[config.mk]
export PLATFORM = asap7
export DESIGN_NAME = mcu_mailbox_ctrl
export DESIGN_NICKNAME = d
export VERILOG_FILES = /design/src/rtl/mcu_mailbox_ctrl.sv
export SDC_FILE = /design/constraint.sdc
export NUM_CORES = 1
export LEC_CHECK = 0
export BUFFER_PORTS_ARGS = -buffer_cell BUFx2_ASAP7_75t_R
export CELL_PAD_IN_SITES_DETAIL_PLACEMENT = 1
export CELL_PAD_IN_SITES_GLOBAL_PLACEMENT = 1
export CORE_MARGIN = 1
export CORE_UTILIZATION = 50
export CORNER = BC
export CTS_CLUSTER_DIAMETER = 30
export DETAILED_ROUTE_END_ITERATION = 10
export PLACE_DENSITY = 0.89
export SYNTH_ARGS = -nofsm -noshare
export SYNTH_HDL_FRONTEND = slang
export SYNTH_SLANG_ARGS = --single-unit
[constraint.sdc]
# times in ps, capacitances in fF
create_clock -name clk -period 780 [get_ports clk]
set_input_delay 156 -clock clk [delete_from_list [all_inputs] [get_ports clk]]
set_output_delay 156 -clock clk [all_outputs]
set_load 5 [all_outputs]
[src/rtl/mcu_mailbox_ctrl.sv]
// Mailbox handshake controller between the UART byte FIFOs and the MCU
// port-expander nibble registers. Read mode moves one RX byte into a
// holding register and presents it on ports 0/1. Write mode pushes one
// MCU byte to the TX FIFO. Both directions use a two-phase handshake on
// port 3, with a mode-change abort and a timeout abort.
module mcu_mailbox_ctrl #(
  parameter int TIMEOUT_CYC = 800000,
  parameter int CNT_W       = 20
) (
  input  logic       clk,
  input  logic       rst_n,
  input  logic [3:0] p3_ctl,
  input  logic [3:0] p0_wr,
  input  logic [3:0] p1_wr,
  output logic [3:0] p0_rd,
  output logic [3:0] p1_rd,
  output logic [3:0] p2_rd,
  input  logic [7:0] rx_data,
  input  logic       rx_valid,
  output logic       rx_ready,
  output logic [7:0] tx_data,
  output logic       tx_valid,
  input  logic       tx_ready,
  output logic       busy
);

  typedef enum logic [2:0] {
    IDLE,
    RD_PRESENT,
    RD_RELEASE,
    WR_PUSH,
    WR_RELEASE
  } state_t;

  state_t           state, state_nxt;
  logic [3:0]       p3_q, p0_q, p1_q;
  logic [7:0]       hold, hold_nxt;
  logic             hold_valid, hold_valid_nxt;
  logic             dav_n, dav_n_nxt;
  logic             wack_n, wack_n_nxt;
  logic             terr, terr_nxt;
  logic             tx_valid_nxt;
  logic [7:0]       tx_data_nxt;
  logic [CNT_W-1:0] cnt, cnt_nxt;
  logic             pop, to_hit, to_set, abort;

  // Control port sample; idle-high values so nothing starts out of reset.
  always_ff @(posedge clk or negedge rst_n) begin
    if (!rst_n) begin
      p3_q <= 4'hF;
    end else begin
      p3_q <= p3_ctl;
    end
  end

  // Data nibble sample and holding register (data only, no reset needed).
  always_ff @(posedge clk) begin
    p0_q <= p0_wr;
    p1_q <= p1_wr;
    hold <= hold_nxt;
  end

  // Next-state and registered-output decode; events beat aborts, and on
  // the read side a mode change beats read_complete_n.
  always_comb begin
    state_nxt      = state;
    hold_nxt       = hold;
    hold_valid_nxt = hold_valid;
    dav_n_nxt      = dav_n;
    wack_n_nxt     = wack_n;
    tx_valid_nxt   = tx_valid;
    tx_data_nxt    = tx_data;
    pop            = 1'b0;
    to_set         = 1'b0;
    abort          = 1'b0;
    to_hit         = (cnt == CNT_W'(TIMEOUT_CYC - 1));
    case (state)
      IDLE: begin
        if (!p3_q[0]) begin
          if (hold_valid) begin
            dav_n_nxt = 1'b0;
            state_nxt = RD_PRESENT;
          end else if (rx_valid) begin
            pop            = 1'b1;
            hold_nxt       = rx_data;
            hold_valid_nxt = 1'b1;
            dav_n_nxt      = 1'b0;
            state_nxt      = RD_PRESENT;
          end
        end else if (!p3_q[2]) begin
          tx_data_nxt  = {p1_q, p0_q};
          tx_valid_nxt = 1'b1;
          state_nxt    = WR_PUSH;
        end
      end
      RD_PRESENT: begin
        if (p3_q[0]) begin
          abort = 1'b1;
        end else if (!p3_q[1]) begin
          hold_valid_nxt = 1'b0;
          dav_n_nxt      = 1'b1;
          state_nxt      = RD_RELEASE;
        end else if (to_hit) begin
          to_set = 1'b1;
        end
      end
      RD_RELEASE: begin
        if (p3_q[0]) begin
          abort = 1'b1;
        end else if (p3_q[1]) begin
          state_nxt = IDLE;
        end else if (to_hit) begin
          to_set = 1'b1;
        end
      end
      WR_PUSH: begin
        // tx_valid is always high here, so tx_ready alone is the handshake.
        if (tx_ready) begin
          tx_valid_nxt = 1'b0;
          wack_n_nxt   = 1'b0;
          state_nxt    = WR_RELEASE;
        end else if (!p3_q[0]) begin
          abort = 1'b1;
        end else if (to_hit) begin
          to_set = 1'b1;
        end
      end
      WR_RELEASE: begin
        if (!p3_q[0]) begin
          abort = 1'b1;
        end else if (p3_q[2]) begin
          wack_n_nxt = 1'b1;
          state_nxt  = IDLE;
        end else if (to_hit) begin
          to_set = 1'b1;
        end
      end
      default: state_nxt = IDLE;
    endcase
    if (abort || to_set) begin
      state_nxt    = IDLE;
      dav_n_nxt    = 1'b1;
      wack_n_nxt   = 1'b1;
      tx_valid_nxt = 1'b0;
    end
    if (state_nxt != state || state == IDLE) begin
      cnt_nxt = '0;
    end else begin
      cnt_nxt = cnt + 1'b1;
    end
    if (to_set) begin
      terr_nxt = 1'b1;
    end else if (!p3_q[3]) begin
      terr_nxt = 1'b0;
    end else begin
      terr_nxt = terr;
    end
  end

  // State, handshake flags, timeout counter and MCU-visible read nibbles.
  always_ff @(posedge clk or negedge rst_n) begin
    if (!rst_n) begin
      state      <= IDLE;
      hold_valid <= 1'b0;
      dav_n      <= 1'b1;
      wack_n     <= 1'b1;
      terr       <= 1'b0;
      tx_valid   <= 1'b0;
      tx_data    <= 8'h00;
      cnt        <= '0;
      p0_rd      <= 4'h0;
      p1_rd      <= 4'h0;
    end else begin
      state      <= state_nxt;
      hold_valid <= hold_valid_nxt;
      dav_n      <= dav_n_nxt;
      wack_n     <= wack_n_nxt;
      terr       <= terr_nxt;
      tx_valid   <= tx_valid_nxt;
      tx_data    <= tx_data_nxt;
      cnt        <= cnt_nxt;
      // Track the next hold value so the nibbles are valid in the same
      // cycle data_avail_n first reads low.
      if (hold_valid_nxt) begin
        p0_rd <= hold_nxt[3:0];
        p1_rd <= hold_nxt[7:4];
      end
    end
  end

  assign rx_ready = pop;
  assign p2_rd    = {wack_n, terr, p3_q[0], dav_n};
  assign busy     = (state != IDLE);

endmodule

# Word-level counts from Yosys, hierarchy flattened
# Index checks and enable logic that the tools add are counted.
[totals]
register_bits = 64
output_inout_bits = 23
in_bits = 24
[classes]
n_eq_ne = 16
addsub = 1
bitwise = 1
mux = 59
n_reduce_logical = 12
[ops]
columns = ["op", "count"]
rows = [
  ["2-to-1 mux 3 bit", 12],
  ["2-to-1 mux 1 bit", 35],
  ["2-to-1 mux 8 bit", 4],
  ["inequality test 3 bit, second input constant", 8],
  ["adder 20 x 1 -> 20 bit, second input constant", 1],
  ["== test 20 bit, second input constant", 1],
  ["2-to-1 mux 20 bit", 1],
  ["one-hot mux 3 bit (5 select lines)", 1],
  ["nonzero test 3 bit", 4],
  ["one-hot mux 1 bit (2 select lines)", 4],
  ["AND reduction 4 bit", 2],
  ["== test 3 x 2 -> 1 bit, second input constant", 2],
  ["AND reduction 5 bit", 1],
  ["inequality test 4 bit, second input constant", 1],
  ["one-hot mux 1 bit (4 select lines)", 1],
  ["== test 3 x 1 -> 1 bit, second input constant", 1],
  ["== test 3 bit, second input constant", 1],
  ["zero test 3 bit", 1],
  ["inequality test 3 bit", 1],
  ["one-hot mux 1 bit (3 select lines)", 1],
  ["AND reduction 3 bit", 1],
  ["logical OR 1 bit", 2],
  ["inequality test 2 x 1 -> 1 bit, second input constant", 1],
  ["OR reduction 2 bit", 1],
  ["inverter 1 bit", 1],
]

# Depth between registers and ports, before layout
# Gate-level depths: netlist of run 1.
[logic_depth]
ltp_word = 10
ltp_mapped = 10
depth_no_buf = 7

# Worst setup path before layout of run 1
# OpenSTA, ideal clock, no wires.
[synth_timing]
path_kind = "input port to output port"
from = "input port rx_valid"
to = "output port rx_ready"
n_path_buf = 1
t_arrival_ps = 251.0
setup_slack_ps = 373.0
path_stages = 4
path_cell_list = "AND3x1 -> NAND2x1 -> BUFx2 -> INVx1"
[synth_via]
elab_chain_cells = 4
[synth_rtl]
columns = ["item", "line_no", "text"]
rows = [
  ["start, declared", "19", "input logic rx_valid,"],
  ["2-to-1 mux 1 bit", "83", "end else if (rx_valid) begin"],
  ["2-to-1 mux 1 bit", "80", "if (hold_valid) begin"],
  ["2-to-1 mux 1 bit", "79", "if (!p3_q[0]) begin"],
  ["2-to-1 mux 1 bit", "77", "case (state)"],
  ["end, declared", "20", "output logic rx_ready,"],
]
# No other way between the ends.

# Final worst setup path of run 1
# Same ends and word-level chain as after synthesis.

==> results of run 1 <==
-- placed cells by master (no fill, tap or decap) --
cell type    instances
OR3x1                5
XNOR2x2              3
OR2x4                1
OR4x2                2
OA211x2              5
OA31x2               1
OR3x4                1
AO32x1               1
OR4x1                5
AND4x1               3
NAND2x1             26
AO221x1              1
AND3x1              20
OAI21x1              7
XOR2x2               5
AND2x2              13
AO21x1              13
DFFHQNx1            16
DFFASRHQNx1         48
AND5x1               1
OR3x2                2
OA21x2              18
AND3x2               1
BUFx8                1
BUFx2               56
INVx4                1
AOI211x1             1
TIEHIx1             48
BUFx12               2
INVx1               37
OR5x1                2
NOR2x1              10
BUFx4f               1
OR2x2                3
-- cell usage after synthesis --
library cell  instances
DFFASRHQNx1          48
INVx1                37
NAND2x1              26
AND3x1               20
OA21x2               18
DFFHQNx1             16
AND2x2               13
AO21x1               13
BUFx2                12
NOR2x1               10
OAI21x1               7
OA211x2               5
OR3x1                 5
OR4x1                 5
XOR2x2                5
AND4x1                3
OR2x2                 3
XNOR2x2               3
BUFx3                 2
OR3x2                 2
OR4x2                 2
OR5x1                 2
AND3x2                1
AND5x1                1
AO221x1               1
AO32x1                1
AOI211x1              1
OA31x2                1
OR2x4                 1
OR3x4                 1
TIEHIx1               1
-- per-layer routing --
metal | wire [µm] | track usage, %
M2 | 250 | 14.7
M3 | 397 | 17.4
M4 | 52 | 3.47
M5 | 21 | 2.20
M6 | 0 | 0
M7 | 0 | 0
-- final timing paths --
kind                           from         end  slack (ps)  cells past startpoint
setup reg to reg           state[1]      cnt[6]         478                      7
max in group asynchronous     rst_n       dav_n         572                      1
hold / removal              p3_q[3]        terr          36                      1
min in group asynchronous     rst_n  tx_data[0]         137                      1
setup / recovery           rx_valid    rx_ready         354                      5
hold reg to reg             p3_q[3]        terr          36                      1
-- flip-flops by register name (all words and copies together) (netlist names), 4 cells and up --
name     cells
p1_q         4
p1_rd        4
p3_q         4
p0_rd        4
cnt         20
p0_q         4
tx_data      8
hold         8
-- metrics by stage --
stage               instance area (µm²)  total power, W
floorplan                          42.6        0.000343
global placement                   46.9        0.000374
detailed placement                 46.9        0.000378
CTS                                48.4        0.000461
global route                       48.4        0.000475
finish                             48.4        0.000458
-- area by class of cell --
cell class	count	area (µm²)	share of cell area, %
Clock buffer	14	1.49	3.07
Clock inverter	1	0.0875	0.181
Inverter	37	1.62	3.34
Multi-Input combinational cell	150	15.0	31.0
Sequential cell	64	22.9	47.2
Tap cell	66	1.92	3.97
Tie cell	48	2.10	4.33
Timing Repair Buffer	46	3.35	6.92
-- worst max-delay path: cells and delay by family --
kind,cells,cell delay (ps)
and+or+nand+nor,2,64
buffers and inverters,3,47
-- cells by family after synthesis --
family                 after synthesis  synth area share [%]
AND/OR/NAND/NOR                     95                  21.4
flip-flops                          64                  56.3
buffers and inverters               51                  6.58
AO/OA/AOI/OAI                       47                  12.4
XOR/XNOR                             8                  3.16
other                                1                 0.108
-- power groups by stage --
stage | combinational (W) | sequential, W | clock [W]
after CTS | 0.000194 | 0.000180 | 0.0000867
after global routing | 0.000202 | 0.000183 | 0.0000900
after global placement | 0.000191 | 0.000183 | 0
final | 0.000193 | 0.000180 | 0.0000858
after detailed placement | 0.000194 | 0.000184 | 0
after floorplan | 0.000165 | 0.000179 | 0
==> out/results.tsv, run 1 <==
metric	value	unit
fin_ws	354	ps
dieWidth	11.0	µm
cp_max_fo	17	
grt_first_pass_wirelength	1210	µm
maxSlewViolCount	0	
place_hpwl	553	µm
fin_tns_setup	0	ps
worstPathCellList	BUFx2 -> AND3x1 -> NAND2x1 -> INVx1 -> BUFx2	
seqPwrFrac	39.3	%
finalHoldViolations	0	
wl	722	µm
row_count	33	
hp-class	flop to flop	
routed-via-count	2512	
clock-sinks	64	
globalplace.congestion	0.513	
synth_cell_types	31	
start_util	50.8	%
maxSlewHeadroom	46.2	%
nFillCells	577	
postSynthCellCount	266	
first_pass_iters	3	
crit_top_cell	BUFx2	
p_per_area	9470	nW/µm²
worstSetupStartpointType	input pin	
cts_made_buffers	9	
pre_cts_ws	353	ps
intPower	0.000286	W
status	complete, no violations	
drv_cap	0	
drt_iter0_drc	76	
avgRoutedWirePerCell	1.69	µm
finalNonFillerCells	426	
p_leak	22.7	nW
place_inst	411	
grt_max_degree	49	
seq_area_frac_synth	56.3	%
irDropWorstVdd	1.82	mV
drive_gt1_share	32.2	%
grt_overflow	0	
rsz0062_at_grt	false	
avgSynthCellArea	0.153	µm²
die_y	11.0	µm
fin_skew	4.18	ps
synthTopCellsByArea	DFFASRHQNx1 45%, DFFHQNx1 11%, NAND2x1 5.6%, OA21x2 4.5%, AND3x1 4.3%	
num_io_pins	47	
diodes	0	
antenna_left	0	
ys_seq_elements	64	
clk_pin_slew	22	ps
postCtsHoldBufs	0	
period_needed	426	ps
synth_area_leader_cell	DFFASRHQNx1	
die-area	121	µm²
track_usage	7.79	%
portBuffers	46	
cts_tree	done	
comb_power_share	42.0	%
cts_setup_buffers	0	
drc_errors	0	
worst_ep_arrival_time	270	ps
cts_resized	0	
crit_slowest_cell	NAND2x1	
grt_pass1_vias	2659	
fin_nets	380	
insertion_delay	44	ps
path_class	input pin to primary output	
viasPerCell	5.90	
worstMarginPinSlew	172	ps
netSwitchingPower	0.000172	W
clk_path_buf_depth	2	
timing.fmax	2.35	GHz
swShare	37.6	%
netlist.area_leader.share	44.8	%
core	79.9	µm²
fin_util	60.6	%
netlist_area	40.6	µm²
root_buffer	BUFx2	
cp.required	624	ps
fin_crit_sh	54.6	%
setup_viol	0	
areaGrowthSynthToFinish	19.4	%
yosys_warnings	1	
h-tree-depth	3	
critPathCaptureType	primary output	
critPathMaxStageDelay	50	ps
power_frac_clock	18.7	%
hold_ws	35.9	ps
Power figures use the tool's default switching activity.
==> run 2: changes to the inputs <==
--- a/config.mk
+++ b/config.mk
@@ -9,11 +9,11 @@
 export CELL_PAD_IN_SITES_DETAIL_PLACEMENT = 1
 export CELL_PAD_IN_SITES_GLOBAL_PLACEMENT = 1
 export CORE_MARGIN = 1
-export CORE_UTILIZATION = 50
+export CORE_UTILIZATION = 46
 export CORNER = BC
 export CTS_CLUSTER_DIAMETER = 30
 export DETAILED_ROUTE_END_ITERATION = 10
-export PLACE_DENSITY = 0.89
+export PLACE_DENSITY = 0.84
 export SYNTH_ARGS = -nofsm -noshare
 export SYNTH_HDL_FRONTEND = slang
 export SYNTH_SLANG_ARGS = --single-unit
==> constraint.sdc (replaced) <==
# times in ps, capacitances in fF
create_clock -name clk -period 410 [get_ports clk]
set_input_delay 82 -clock clk [delete_from_list [all_inputs] [get_ports clk]]
set_output_delay 82 -clock clk [all_outputs]
set_load 5 [all_outputs]
==> run 2 against run 1 <==
  * Flip-flop and latch count did not move
  * Final cell count rose by 0.70%
  * Die area is 7.1% higher
  * Design area decreased by 0.36%
  * Largest cell class unchanged
==> out/results.tsv, run 2 (synthesis results as in run 1) <==
metric	value	unit
grt_overflow	0	
rsz0062_at_grt	false	
maxSlewHeadroom	48.1	%
die-area	130	µm²
cts_setup_buffers	0	
avgRoutedWirePerCell	1.57	µm
dieWidth	11.4	µm
nFillCells	629	
cp.required	328	ps
drv_cap	0	
die_y	11.4	µm
diodes	0	
irDropWorstVdd	3.23	mV
p_total	0.000848	W
setup_viol	0	
finalNonFillerCells	429	
wl	673	µm
routed-via-count	2527	
first_pass_iters	3	
insertion_delay	45	ps
grt_first_pass_wirelength	1120	µm
worst_ep_arrival_time	247	ps
clock-sinks	64	
postCtsHoldBufs	0	
drt_iter0_drc	38	
num_io_pins	47	
p_leak	22.4	nW
maxSlewViolCount	0	
fin_skew	4.25	ps
hp-class	input pin to flop	
cts_made_buffers	9	
place_area	46.9	µm²
largest_register_ffs	20	
place_hpwl	486	µm
timing.fmax	3.04	GHz
row_count	34	
critPathCaptureType	primary output	
cts_resized	0	
fin_nets	380	
fin_crit_sh	80.2	%
track_usage	6.93	%
period_needed	329	ps
clk_path_buf_depth	2	
drc_errors	0	
start_util	47.3	%
cp_max_fo	17	
place_inst	413	
finalHoldViolations	0	
antenna_left	0	
grt_pass1_vias	2616	
p_per_area	17600	nW/µm²
root_buffer	BUFx2	
viasPerCell	5.89	
core	85.8	µm²
worstSetupStartpointType	flop	
layout_common_cells	56 x BUFx2, 48 x DFFASRHQNx1, 48 x TIEHIx1, 37 x INVx1, 26 x NAND2x1	
grt_max_degree	49	
status	complete, no violations	
cts_tree	done	
top_regs	cnt: 20 flops, hold: 8 flops, tx_data: 8 flops	
clk_pin_slew	24	ps
worstMarginPinSlew	166	ps
largest-register	cnt	
h-tree-depth	3	
globalplace.congestion	0.540	
areaGrowthSynthToFinish	18.9	%
fin_area	48.3	µm²
portBuffers	46	
drive_gt1_share	32.4	%
layout_commonest_cell	BUFx2	
fin_tns_setup	0	ps
path_class	flop to primary output	
hold_ws	33.1	ps
## run 2: cell types whose count changed in the layout (fill, tap and decap cells not counted)
cell	previous run	this run
INVx3	0	2
BUFx4f	1	4
BUFx12	2	0
BUFx8	1	0
INVx4	1	0
## run 2: per-layer routing
metal,global-route usage [%],wire [µm],vias to the layer above
M1,-,-,997
M2,15.0,261,1382
M3,12.7,313,111
M4,2.94,60,37
M5,3.74,37,0
M6,0,0,0
M7,0,0,-
## run 2: report_power, final
group          internal (W)  leakage, nW  switching, W
clock network     0.0000579        0.881     0.0000836
logic              0.000163         13.8      0.000202
registers          0.000298         7.68     0.0000433
total              0.000519         22.4      0.000329
## run 2: cell type report
type,count,area [µm²],share of cell area (%)
Clock inverter,2,0.146,0.302
Inverter,37,1.62,3.35
Sequential cell,64,22.9,47.4
Clock buffer,14,1.20,2.48
Tie cell,48,2.10,4.35
Timing Repair Buffer,46,3.35,6.95
Multi-Input combinational cell,150,15.0,31.1
Tap cell,68,1.98,4.11
## run 2: critical path: stages (launching register included)
cell and delay, ps:
DFFASRHQNx1 65, AND3x1 32, AND3x1 23, NAND2x1 39
INVx1 15, BUFx2 22
## run 2: final timing paths
kind / startpoint / end / slack [ps] / cells after the start
max: state[1] / rx_ready / 81 / 5
min: p3_ctl[3] / p3_q[3] / 33 / 1
max reg2reg: state[2] / cnt[19] / 108 / 7
min reg2reg: p3_q[3] / terr / 37 / 1
max in group asynchronous: rst_n / p3_q[2] / 280 / 1
min in group asynchronous: rst_n / tx_data[5] / 67 / 1
## run 2: through the flow
step                utilization (%)  worst slack [ps]
finish                         56.3              81.1
global route                   56.3              67.3
CTS                            56.3              78.5
detailed placement             54.7              99.2
global placement               54.7               103
floorplan                         -               147
==> run 3: changes to the inputs <==
==> constraint.sdc (replaced) <==
# times in ps, capacitances in fF
create_clock -name clk -period 325 [get_ports clk]
set_input_delay 65 -clock clk [delete_from_list [all_inputs] [get_ports clk]]
set_output_delay 65 -clock clk [all_outputs]
set_load 5 [all_outputs]
==> run 3 against run 2 <==
  * Die area is the same
  * First-iteration DRC count shrank 16%
  * Worst hold slack lost 19 ps
  * Via count shrank 0.28%
  * Critical path depth grew 3
  * Clock power grew 29%
  * Sequential power grew 26%
  * Core utilization grew 0.51 points
  * Non-clock buffer count grew 4
  * Total power grew 28%
  * Design area grew 0.91%
  * Register-to-register slack lost 70 ps
==> out/results.tsv, run 3 (synthesis results as in run 1) <==
metric	value	unit
timing.rr.start	state[2]	
die_y	11.4	µm
hp-class	input pin to flop	
setup_viol	0	
drc_errors	0	
p_per_area	22400	nW/µm²
p_leak	22.9	nW
fin_ws	38.0	ps
grt_pass1_vias	2595	
avgRoutedWirePerCell	1.61	µm
start_util	47.3	%
globalplace.congestion	0.551	
fin_nets	384	
areaGrowthSynthToFinish	20.0	%
maxSlewHeadroom	60.2	%
critPathCaptureType	flop	
largest_register_ffs	20	
portBuffers	46	
rr_endpoint	cnt[6]	
crit_start	state[2]	
cts_made_buffers	9	
r2r_cells	8	
cp_max_fo	12	
clk_path_buf_depth	2	
dieWidth	11.4	µm
pre_cts_ws	45.0	ps
top_regs	cnt: 20 flops, hold: 8 flops, tx_data: 8 flops	
status	complete, no violations	
insertion_delay	47	ps
maxSlewViolCount	0	
wl	699	µm
power_frac_clock	16.8	%
nFillCells	607	
routed-via-count	2520	
netSwitchingPower	0.000433	W
cts_setup_buffers	0	
worstMarginPinSlew	127	ps
clk_pin_slew	28	ps
grt_overflow	0	
worst_ep_arrival_time	320	ps
row_count	34	
place_area	47.3	µm²
largest-register	cnt	
cts_tree	done	
intPower	0.000656	W
die-area	130	µm²
grt_first_pass_wirelength	1170	µm
root_buffer	BUFx2	
swShare	39.8	%
reg2reg_slack	38	ps
irDropWorstVdd	4.26	mV
comb_power_share	43.6	%
diodes	0	
place_inst	417	
worstSetupStartpointType	flop	
path_class	flop to flop	
fin_tns_setup	0	ps
cp.required	358	ps
first_pass_iters	4	
place_hpwl	528	µm
cts_resized	0	
fin_crit_sh	88.3	%
fin_skew	4.35	ps
endpoint	cnt[6]	
seqPwrFrac	39.5	%
core	85.8	µm²
fin_area	48.7	µm²
finalHoldViolations	0	
antenna_left	0	
h-tree-depth	3	
layout_commonest_cell	BUFx2	
num_io_pins	47	
finalNonFillerCells	433	
grt_max_degree	37	
viasPerCell	5.82	
drt_iter0_drc	32	
timing.fmax	3.48	GHz
hold_depth	1	
drv_cap	0	
clock-sinks	64	
layout_common_cells	55 x BUFx2, 48 x DFFASRHQNx1, 48 x TIEHIx1, 37 x INVx1, 26 x NAND2x1	
track_usage	7.28	%
rsz0062_at_grt	false	
postCtsHoldBufs	0	
drive_gt1_share	33.2	%
period_needed	287	ps
hold_ws	14.0	ps
## run 3: changes by cell type in the layout (fill, tap and decap cells not counted), sizes merged
cell and change:
INV +3, BUF +1
## run 3: how the worst min path moves through the flow
stage / from / to
detailed placement: p3_q[3] / terr
global route: p3_ctl[3] / p3_q[3]
global placement: p3_q[3] / terr
finish: p3_ctl[3] / p3_q[3]
floorplan: p3_q[3] / terr
CTS: p3_ctl[3] / p3_q[3]
## run 3: per-stage QoR
step | power, W | utilization [%]
after global placement | 0.000909 | 55.2
after floorplan | 0.000824 | -
after global routing | 0.00113 | 56.8
after detailed placement | 0.000918 | 55.2
after CTS | 0.00110 | 56.8
final | 0.00109 | 56.8
## run 3: final cells by class
cell class / count / area, µm² / area share [%]
inverter: 37 / 1.62 / 3.32
clock inverter: 5 / 0.481 / 0.988
tie: 48 / 2.10 / 4.31
multi-input combinational: 150 / 15.0 / 30.8
tap: 68 / 1.98 / 4.07
clock buffer: 11 / 0.889 / 1.83
sequential: 64 / 22.9 / 46.9
timing repair buffer: 50 / 3.76 / 7.72
## run 3: worst max-delay path, cell delays in order, from the launching register on
cell,delay (ps)
DFFASRHQNx1,62
INVx1,23
AND2x2,27
AOI211x1,16
OR5x1,34
AO21x1,19
AND5x1,48
BUFx6f,23
AND3x1,19
## run 3: power by group through the flow
stage	clock network (W)	registers, W	logic (W)
2_1_floorplan	0	0.000428	0.000396
3_3_place_gp	0	0.000438	0.000471
3_5_place_dp	0	0.000440	0.000478
4_1_cts	0.000186	0.000431	0.000479
5_1_grt	0.000194	0.000436	0.000498
6_report	0.000183	0.000431	0.000475
## run 3: routing by layer
metal | GRT usage, % | vias up | routed length (µm)
M7 | 0 | - | 0
M6 | 0 | 0 | 0
M5 | 3.38 | 0 | 33
M4 | 3.10 | 35 | 61
M3 | 14.1 | 108 | 340
M2 | 15.4 | 1372 | 263
M1 | - | 1005 | -
